--- config.mk ---
export PLATFORM = ihp-sg13g2
export DESIGN_NAME = maxpool_col_buf
export DESIGN_NICKNAME = d
export VERILOG_FILES = /design/src/rtl/maxpool_col_buf.sv
export SDC_FILE = /design/constraint.sdc
export NUM_CORES = 1
export LEC_CHECK = 0
export BUFFER_PORTS_ARGS = -buffer_cell sg13g2_buf_1
export CAP_MARGIN = 30
export CORE_UTILIZATION = 55
export CTS_BUF_LIST = sg13g2_buf_4
export CTS_CLUSTER_DIAMETER = 40
export DETAILED_ROUTE_END_ITERATION = 8
export GPL_TIMING_DRIVEN = 0
export PLACE_DENSITY = 0.75
export SLEW_MARGIN = 20
export SYNTH_ARGS = -nofsm -noshare
export SYNTH_HDL_FRONTEND = slang
export SYNTH_SLANG_ARGS = --single-unit
--- constraint.sdc ---
create_clock -name clk_i -period 2.2 [get_ports clk_i]
set_clock_uncertainty 0.15 [all_clocks]
set_input_delay 0.11 -clock clk_i [delete_from_list [all_inputs] [get_ports clk_i]]
set_output_delay 0.11 -clock clk_i [all_outputs]
set_load 0.01 [all_outputs]
--- src/rtl/maxpool_col_buf.sv ---
// Row-to-column reorder buffer: collects R raster rows per block into one of two ping-pong banks,
// then emits the block one R-pixel column per beat for the downstream max-pool stage.
module maxpool_col_buf #(
  parameter int unsigned R    = 4,
  parameter int unsigned W    = 8,
  parameter int unsigned COLS = 8
) (
  input  logic                  clk_i,
  input  logic                  rst_i,
  input  logic                  s_valid_i,
  output logic                  s_ready_o,
  input  logic [W-1:0]          s_data_i,
  output logic                  m_valid_o,
  input  logic                  m_ready_i,
  output logic [R-1:0][W-1:0]   m_data_o
);

  localparam int unsigned RW = (R > 1) ? $clog2(R) : 1;
  localparam int unsigned CW = (COLS > 1) ? $clog2(COLS) : 1;
  localparam logic [RW-1:0] RowLast = RW'(R - 1);
  localparam logic [CW-1:0] ColLast = CW'(COLS - 1);

  logic [W-1:0]  mem_q [2][R][COLS];

  logic          wb_q, wb_d;
  logic [RW-1:0] wr_q, wr_d;
  logic [CW-1:0] wc_q, wc_d;
  logic          rb_q, rb_d;
  logic [CW-1:0] rc_q, rc_d;
  logic [1:0]    full_q, full_d;

  logic s_acc, m_acc;

  // Handshakes depend only on registered state; no m_ready -> s_ready path exists.
  assign s_ready_o = ~full_q[wb_q];
  assign m_valid_o = full_q[rb_q];
  assign s_acc     = s_valid_i & s_ready_o;
  assign m_acc     = m_valid_o & m_ready_i;

  always_comb begin
    m_data_o = '0;
    for (int unsigned r = 0; r < R; r++) begin
      if (m_valid_o) m_data_o[r] = mem_q[rb_q][r][rc_q];
    end
  end

  // Write and read banks never coincide, so setting and clearing full bits cannot collide.
  always_comb begin
    wb_d   = wb_q;
    wr_d   = wr_q;
    wc_d   = wc_q;
    rb_d   = rb_q;
    rc_d   = rc_q;
    full_d = full_q;
    if (s_acc) begin
      if (wc_q == ColLast) begin
        wc_d = '0;
        if (wr_q == RowLast) begin
          wr_d         = '0;
          full_d[wb_q] = 1'b1;
          wb_d         = ~wb_q;
        end else begin
          wr_d = wr_q + RW'(1);
        end
      end else begin
        wc_d = wc_q + CW'(1);
      end
    end
    if (m_acc) begin
      if (rc_q == ColLast) begin
        rc_d         = '0;
        full_d[rb_q] = 1'b0;
        rb_d         = ~rb_q;
      end else begin
        rc_d = rc_q + CW'(1);
      end
    end
  end

  always_ff @(posedge clk_i) begin
    if (rst_i) begin
      wb_q   <= 1'b0;
      wr_q   <= '0;
      wc_q   <= '0;
      rb_q   <= 1'b0;
      rc_q   <= '0;
      full_q <= 2'b00;
    end else begin
      wb_q   <= wb_d;
      wr_q   <= wr_d;
      wc_q   <= wc_d;
      rb_q   <= rb_d;
      rc_q   <= rc_d;
      full_q <= full_d;
    end
  end

  always_ff @(posedge clk_i) begin
    if (s_acc && !rst_i) mem_q[wb_q][wr_q][wc_q] <= s_data_i;
  end

endmodule
==> results.toml, run 1 <==
[synth]
avgSynthCellArea_um2 = 27.1
synth_comb_area_leader = "multiplexers"
synthCells = 1645
yosys_warnings = 1
synth-compound-area-share = 0.00869
synth_xor_area_frac = 0.00293
netlist.area_leader.share = 0.578
synth_flop_cell = "dfrbpq_1"
yosysSeqAreaShare = 0.578
post_synth_num_cell_types = 30
synth.cell_area_mm2 = 0.0445
synth.top_cells.by_area = "dfrbpq_1, mux2_1, mux4_1, buf_2, nand2_1"
synthMuxAreaShare = 0.332
yosys.area_share.simple = 0.0362
synth_common_cells = "mux2_1, dfrbpq_1, mux4_1, nand2_1, buf_1"
synth.most_common_cell = "mux2_1"
synth_top_cell_by_area = "dfrbpq_1"
ys_ff_latch = 525

[detailed_routing]
drtIter0Drc = 886
drc = 0
vias_per_cell = 6.11
num_vias = 15400
detail-route-antenna-nets = 0
wl_per_cell_um = 41.0
wirelength_mm = 104
drtPass1Iterations = 4

[global_routing]
grt_usage = 0.132
first_global_vias = 16500
overflow = 0
grt_pass1_wl_mm = 146
use_metal2 = 0.308
grt_max_degree = 17
gr-usage-metal3 = 0.219
antenna_found_initial = 1
grtUsagemetal4 = 0.00708
grt.busiest_layer = "Metal2"

[die]
start_util = 0.560
die_w_um = 320
die_area_mm2 = 0.102
dieHeight_um = 320
io_pins = 46
core_area_mm2 = 0.0795
nWellTaps = 0
rows = 74

[worst_setup_path]
crit_path_frequent_cell = "buf_4"
reg2reg_slack_ps = 140
endpoint_kind = "output pin"
crit_fanout = 8
path_class = "reg -> out"
cp_slowest_cell = "and3_2"
crit_path_cell_trace = "buf_4, mux2_1, buf_2, and3_2, buf_4, buf_4, a22oi_1, nand2_2, buf_1"
worstPathRequired_ps = 1940
crit_path_max_incr_delay_ps = 240
arrival_ps = 1830
start_kind = "flip-flop"

[clock_network]
cts_buffer_depth = 3
numCtsBuffers = 121
cts_max_level = 4
cts_tree = "built"
clock_sinks = 525
clock_latency_ps = 500
clockRootBuffer = "buf_4"
clk_transition_reported_paths_ps = 50

[power_and_ir_drop]
total_power_uw = 19300
p_leak_uw = 2.00
ir_drop_mv = 9.59
powerDensity_mw_per_mm2 = 365

[status]
status = "finished with violations"
violations = "max-fanout violations"

[worst_hold_path]
holdCritPathClass = "in -> reg"

[layout]
layout.area.seq_mm2 = 0.0257
fillers = 3493
multi_input_area_mm2 = 0.0169
fin_area_mm2 = 0.0528
antenna_cells = 0
nets = 2454
area_growth_pct = 18.6
drive_gt1_frac = 0.144

[job]
cap_violations = 0

[placed_design]
place_congestion = 0.484
port_buffers = 36
dpl_worst_slack_ps = -290
hpwlAfterDp_mm = 78.8
place_area_mm2 = 0.0493

[timing]
final.setup.tns_ps = 0
setup_violations = 0
hold_viol = 0
slew-limit-headroom = 0.765
drv_fanout = 1
setup_ws_ps = 113
report.final.slew_viol_count = 0
tightest_slew_ps = 588
min_period_ps = 2090
clock.fmax_mhz = 479
period_share = 0.949
==> where the power goes <==
part / internal, µW / switching [µW] / total (µW)
Combinational: 312 / 453 / 765
Sequential: 13300 / 111 / 13400
Clock: 2400 / 2740 / 5140
==> cell usage in the layout (no fill, tap or decap), drive strengths merged <==
| cell | instances |
|---|---|
| a21o | 1 |
| a21oi | 3 |
| a22oi | 32 |
| and2 | 4 |
| and3 | 3 |
| buf | 463 |
| dfrbpq | 525 |
| dlygate4sd3 | 13 |
| inv | 89 |
| mux2 | 546 |
| mux4 | 128 |
| nand2 | 96 |
| nand2b | 3 |
| nand3 | 6 |
| nand3b | 2 |
| nand4 | 1 |
| nor2 | 52 |
| nor2b | 1 |
| nor3 | 11 |
| nor4 | 5 |
| or2 | 1 |
| or3 | 4 |
| or4 | 5 |
| tiehi | 525 |
| xnor2 | 8 |
| xor2 | 1 |
==> stage by stage <==
| step | utilization | cells | hold WS (ps) |
|---|---|---|---|
| finish | 0.664 | 2528 | 83.4 |
| global route | 0.664 | 2528 | 19.1 |
| CTS | 0.660 | 2527 | 5.00 |
| detailed placement | 0.621 | 2307 | 152 |
| global placement | 0.611 | 2205 | 153 |
| floorplan | - | 2169 | 103 |
==> what timing repair did <==
action,in CTS,in global routing
setup endpoints to repair,32,32
endpoints found under the hold margin,38,2
hold buffers,12,1
setup buffers,0,1
pin swaps,0,6
gates resized for setup,84,55
==> path summary, 6_finish.rpt <==
| path | from | end | depth (start not counted) |
|---|---|---|---|
| max | full_q[1] | m_data_o[11] | 9 |
| min | s_data_i[3] | mem_q[0][51] | 3 |
| max reg2reg | wb_q | mem_q[1][216] | 10 |
| min reg2reg | mem_q[1][107] | mem_q[1][107] | 1 |
==> logic make-up (layout without fill, tap and decap cells) <==
group	count (synthesis)	count (layout)
XOR/XNOR	9	9
flip-flops	525	525
AO/OA/AOI/OAI	36	36
buffers and inverters	206	565
other	1	525
AND/OR/NAND/NOR	194	194
multiplexers	674	674
==> routing by layer <==
layer / up-vias / wire, µm
Metal2: 7404 / 52000
Metal1: 7671 / -
Metal5: - / 275
Metal3: 353 / 47800
Metal4: 6 / 3550
==> sequential cells by signal, summed over array words and instances, names as in the netlist, named ones only <==
register and cells:
rc_q 3, wc_q 3, full_q 2, wb_q 1, rb_q 1, mem_q 512
wr_q 2
==> worst max-delay path: cells and delay by family (launching register included) <==
kind / cells / cell delay [ps]
compound gates: 1 / 130
buf+inv: 5 / 640
flops: 1 / 190
mux: 1 / 100
simple gates: 2 / 300
==> cell type report <==
cell class / instances / area share
Multi-Input combinational cell: 913 / 0.321
Inverter: 9 / 0.000962
Timing Repair Buffer: 152 / 0.0321
Tie cell: 525 / 0.0722
Clock inverter: 80 / 0.0132
Clock buffer: 129 / 0.0355
Sequential cell: 525 / 0.487
Buffer: 195 / 0.0379
(Power assumes the default switching activity.)
==> run 2, diff against run 1 <==
--- a/config.mk
+++ b/config.mk
@@ -13,6 +13,7 @@
 export DETAILED_ROUTE_END_ITERATION = 8
 export GPL_TIMING_DRIVEN = 0
 export PLACE_DENSITY = 0.75
+export SETUP_SLACK_MARGIN = 0.4
 export SLEW_MARGIN = 20
 export SYNTH_ARGS = -nofsm -noshare
 export SYNTH_HDL_FRONTEND = slang
==> run 2 against run 1 <==
Against the previous run: the flow still finishes with violations (max-fanout violations); total power about the same; sequential power about the same; via count increased by 1.8%; first-iteration DRC count increased by 0.34%; core utilization increased by 2.3 points; combinational power about the same; critical path depth increased by 2; non-clock buffer count increased by 27; maximum frequency increased by 7.1%; flip-flop and latch count unchanged; critical path type unchanged.
==> results.toml, run 2 (synthesized netlist as in run 1, its figures left out) <==
[worst_hold_path]
holdCritPathClass = "in -> reg"
whs_endpoint = "mem_q[0][51]"
holdPathStages = 3
holdCritStartpoint = "s_data_i[3]"

[timing]
drv_fanout = 1
min_period_ps = 1950
report.final.slew_viol_count = 0
rsz0062_at_grt = "true"
clock.fmax_mhz = 513
hold_viol = 0
period_share = 0.885
tightest_slew_ps = 579
setup_violations = 0
slew-limit-headroom = 0.769

[global_routing]
grt_pass1_wl_mm = 148
use_metal2 = 0.310
overflow = 0
grtUsagemetal4 = 0.00971
grt_max_degree = 17
grt.busiest_layer = "Metal2"
first_global_vias = 16700
antenna_found_initial = 1
grt_usage = 0.133
gr-usage-metal3 = 0.221

[power_and_ir_drop]
p_clk_frac = 0.266
powerDensity_mw_per_mm2 = 353
switching_share = 0.171
p_switching_uw = 3300
p_leak_uw = 1.96
seqPwrFrac = 0.694
p_int_uw = 16000
p_comb_frac = 0.040
ir_drop_mv = 5.51

[worst_setup_path]
start_kind = "flip-flop"
cp_slowest_cell = "dfrbpq_2"
cp_num_buf_inv = 7
r2r_cells = 9
endpoint_kind = "output pin"
crit_fanout = 6
arrival_ps = 1690
path_delay_family = "buffers and inverters"
crit_path_start = "full_q[1]"
reg2reg_slack_ps = 440
crit_path_max_incr_delay_ps = 200
crit_path_cell_trace = "buf_8, mux2_1, buf_8, and3_1, buf_8, buf_16, buf_16, buf_16, a22oi_1, nand2_1, buf_2"
path_class = "reg -> out"
worstPathRequired_ps = 1940
r2r_start = "wb_q"
rr_endpoint = "mem_q[1][192]"

[layout]
fin_area_mm2 = 0.0546
fillers = 3312
antenna_cells = 0
utilization = 0.687
nets = 2481
reg_top3 = "mem_q x512, rc_q x3, wc_q x3"
top_register = "mem_q"
layout_common_cells = "mux2_1, tiehi, dfrbpq_1"
area_growth_pct = 22.6
layout_commonest_cell = "mux2_1"
largest_reg_flops = 512
drive_gt1_frac = 0.179

[die]
die_area_mm2 = 0.102
start_util = 0.560
dieHeight_um = 320
die_w_um = 320
io_pins = 46
core_area_mm2 = 0.0795
nWellTaps = 0
rows = 74

[placed_design]
place_area_mm2 = 0.0493
hpwlAfterDp_mm = 78.8
port_buffers = 36
place_congestion = 0.484

[clock_network]
cts_tree = "built"
clock_latency_ps = 500
clock_sinks = 525
cts_buffer_depth = 3
cts_max_level = 4
numCtsBuffers = 121
clockRootBuffer = "buf_4"
clk_transition_reported_paths_ps = 50

[status]
violations = "max-fanout violations"
status = "finished with violations"

[detailed_routing]
wl_metal4_mm = 4.35
drtIter0Drc = 889
wirelength_mm = 105
detail-route-antenna-nets = 0
num_vias = 15700
wl_per_cell_um = 40.9
route.metal3.wl_mm = 48.2
drc = 0
metal2Wirelength_mm = 51.8
drtPass1Iterations = 4
vias_per_cell = 6.15

[job]
cap_violations = 0
==> run 2: repair_timing <==
action / 4_1_cts / 5_1_grt
pin swaps: 24 / 25
hold buffers: 12 / 1
hold endpoints to repair: 38 / 2
setup buffers: 16 / 10
resized for setup: 299 / 29
gates cloned: 0 / 0
endpoints found under the setup margin: 203 / 131
==> run 2: area by class of cell <==
type | count | area (µm²) | area share
plain buffers | 197 | 2650 | 0.0485
inverters | 9 | 50.8 | 0.000930
clock inverters | 80 | 697 | 0.0128
tie cells | 525 | 3810 | 0.0698
clock buffers | 129 | 1870 | 0.0343
multi-input cells | 913 | 17100 | 0.313
repair buffers | 177 | 2720 | 0.0497
flip-flops and latches | 525 | 25700 | 0.471
==> run 2: metal layers <==
metal   vias up  part of all wire
Metal5        -            0.0021
Metal4       13             0.042
Metal3      417              0.46
Metal2     7540              0.50
Metal1     7741                 -
==> run 2: worst max-delay path by stage <==
stage / end / cells after the start
6_report: m_data_o[3] / 11
5_1_grt: m_data_o[3] / 11
4_1_cts: m_data_o[13] / 10
3_5_place_dp: m_data_o[11] / 9
3_3_place_gp: m_data_o[11] / 7
2_1_floorplan: mem_q[0][119] / 8
==> run 2: power by group through the flow <==
stage / sequential (µW) / clock (µW) / combinational [µW]
detailed placement: 13500 / 0 / 722
CTS: 13400 / 5080 / 741
global route: 13400 / 5530 / 831
global placement: 13500 / 0 / 667
floorplan: 13500 / 0 / 478
finish: 13400 / 5130 / 767
==> run 2: worst reg2reg max path: stages, from the launching register on <==
cell and delay [ps]:
dfrbpq_2 210, buf_16 70, buf_2 110, mux2_1 180
buf_4 100, or4_1 200, buf_1 140, nor2_1 80
buf_2 200, mux2_1 210
==> run 2: metrics by stage <==
stage / setup slack [ps] / std cells / TNS, ps / hold WS (ps) / power, µW
2_1_floorplan: 762 / 2169 / 0 / 103 / 14000
3_3_place_gp: 338 / 2205 / 0 / 153 / 14200
3_5_place_dp: -290 / 2307 / -4590 / 152 / 14300
4_1_cts: 248 / 2544 / 0 / 4.97 / 19200
5_1_grt: 135 / 2555 / 0 / 21.6 / 19700
6_report: 252 / 2555 / 0 / 78.8 / 19300
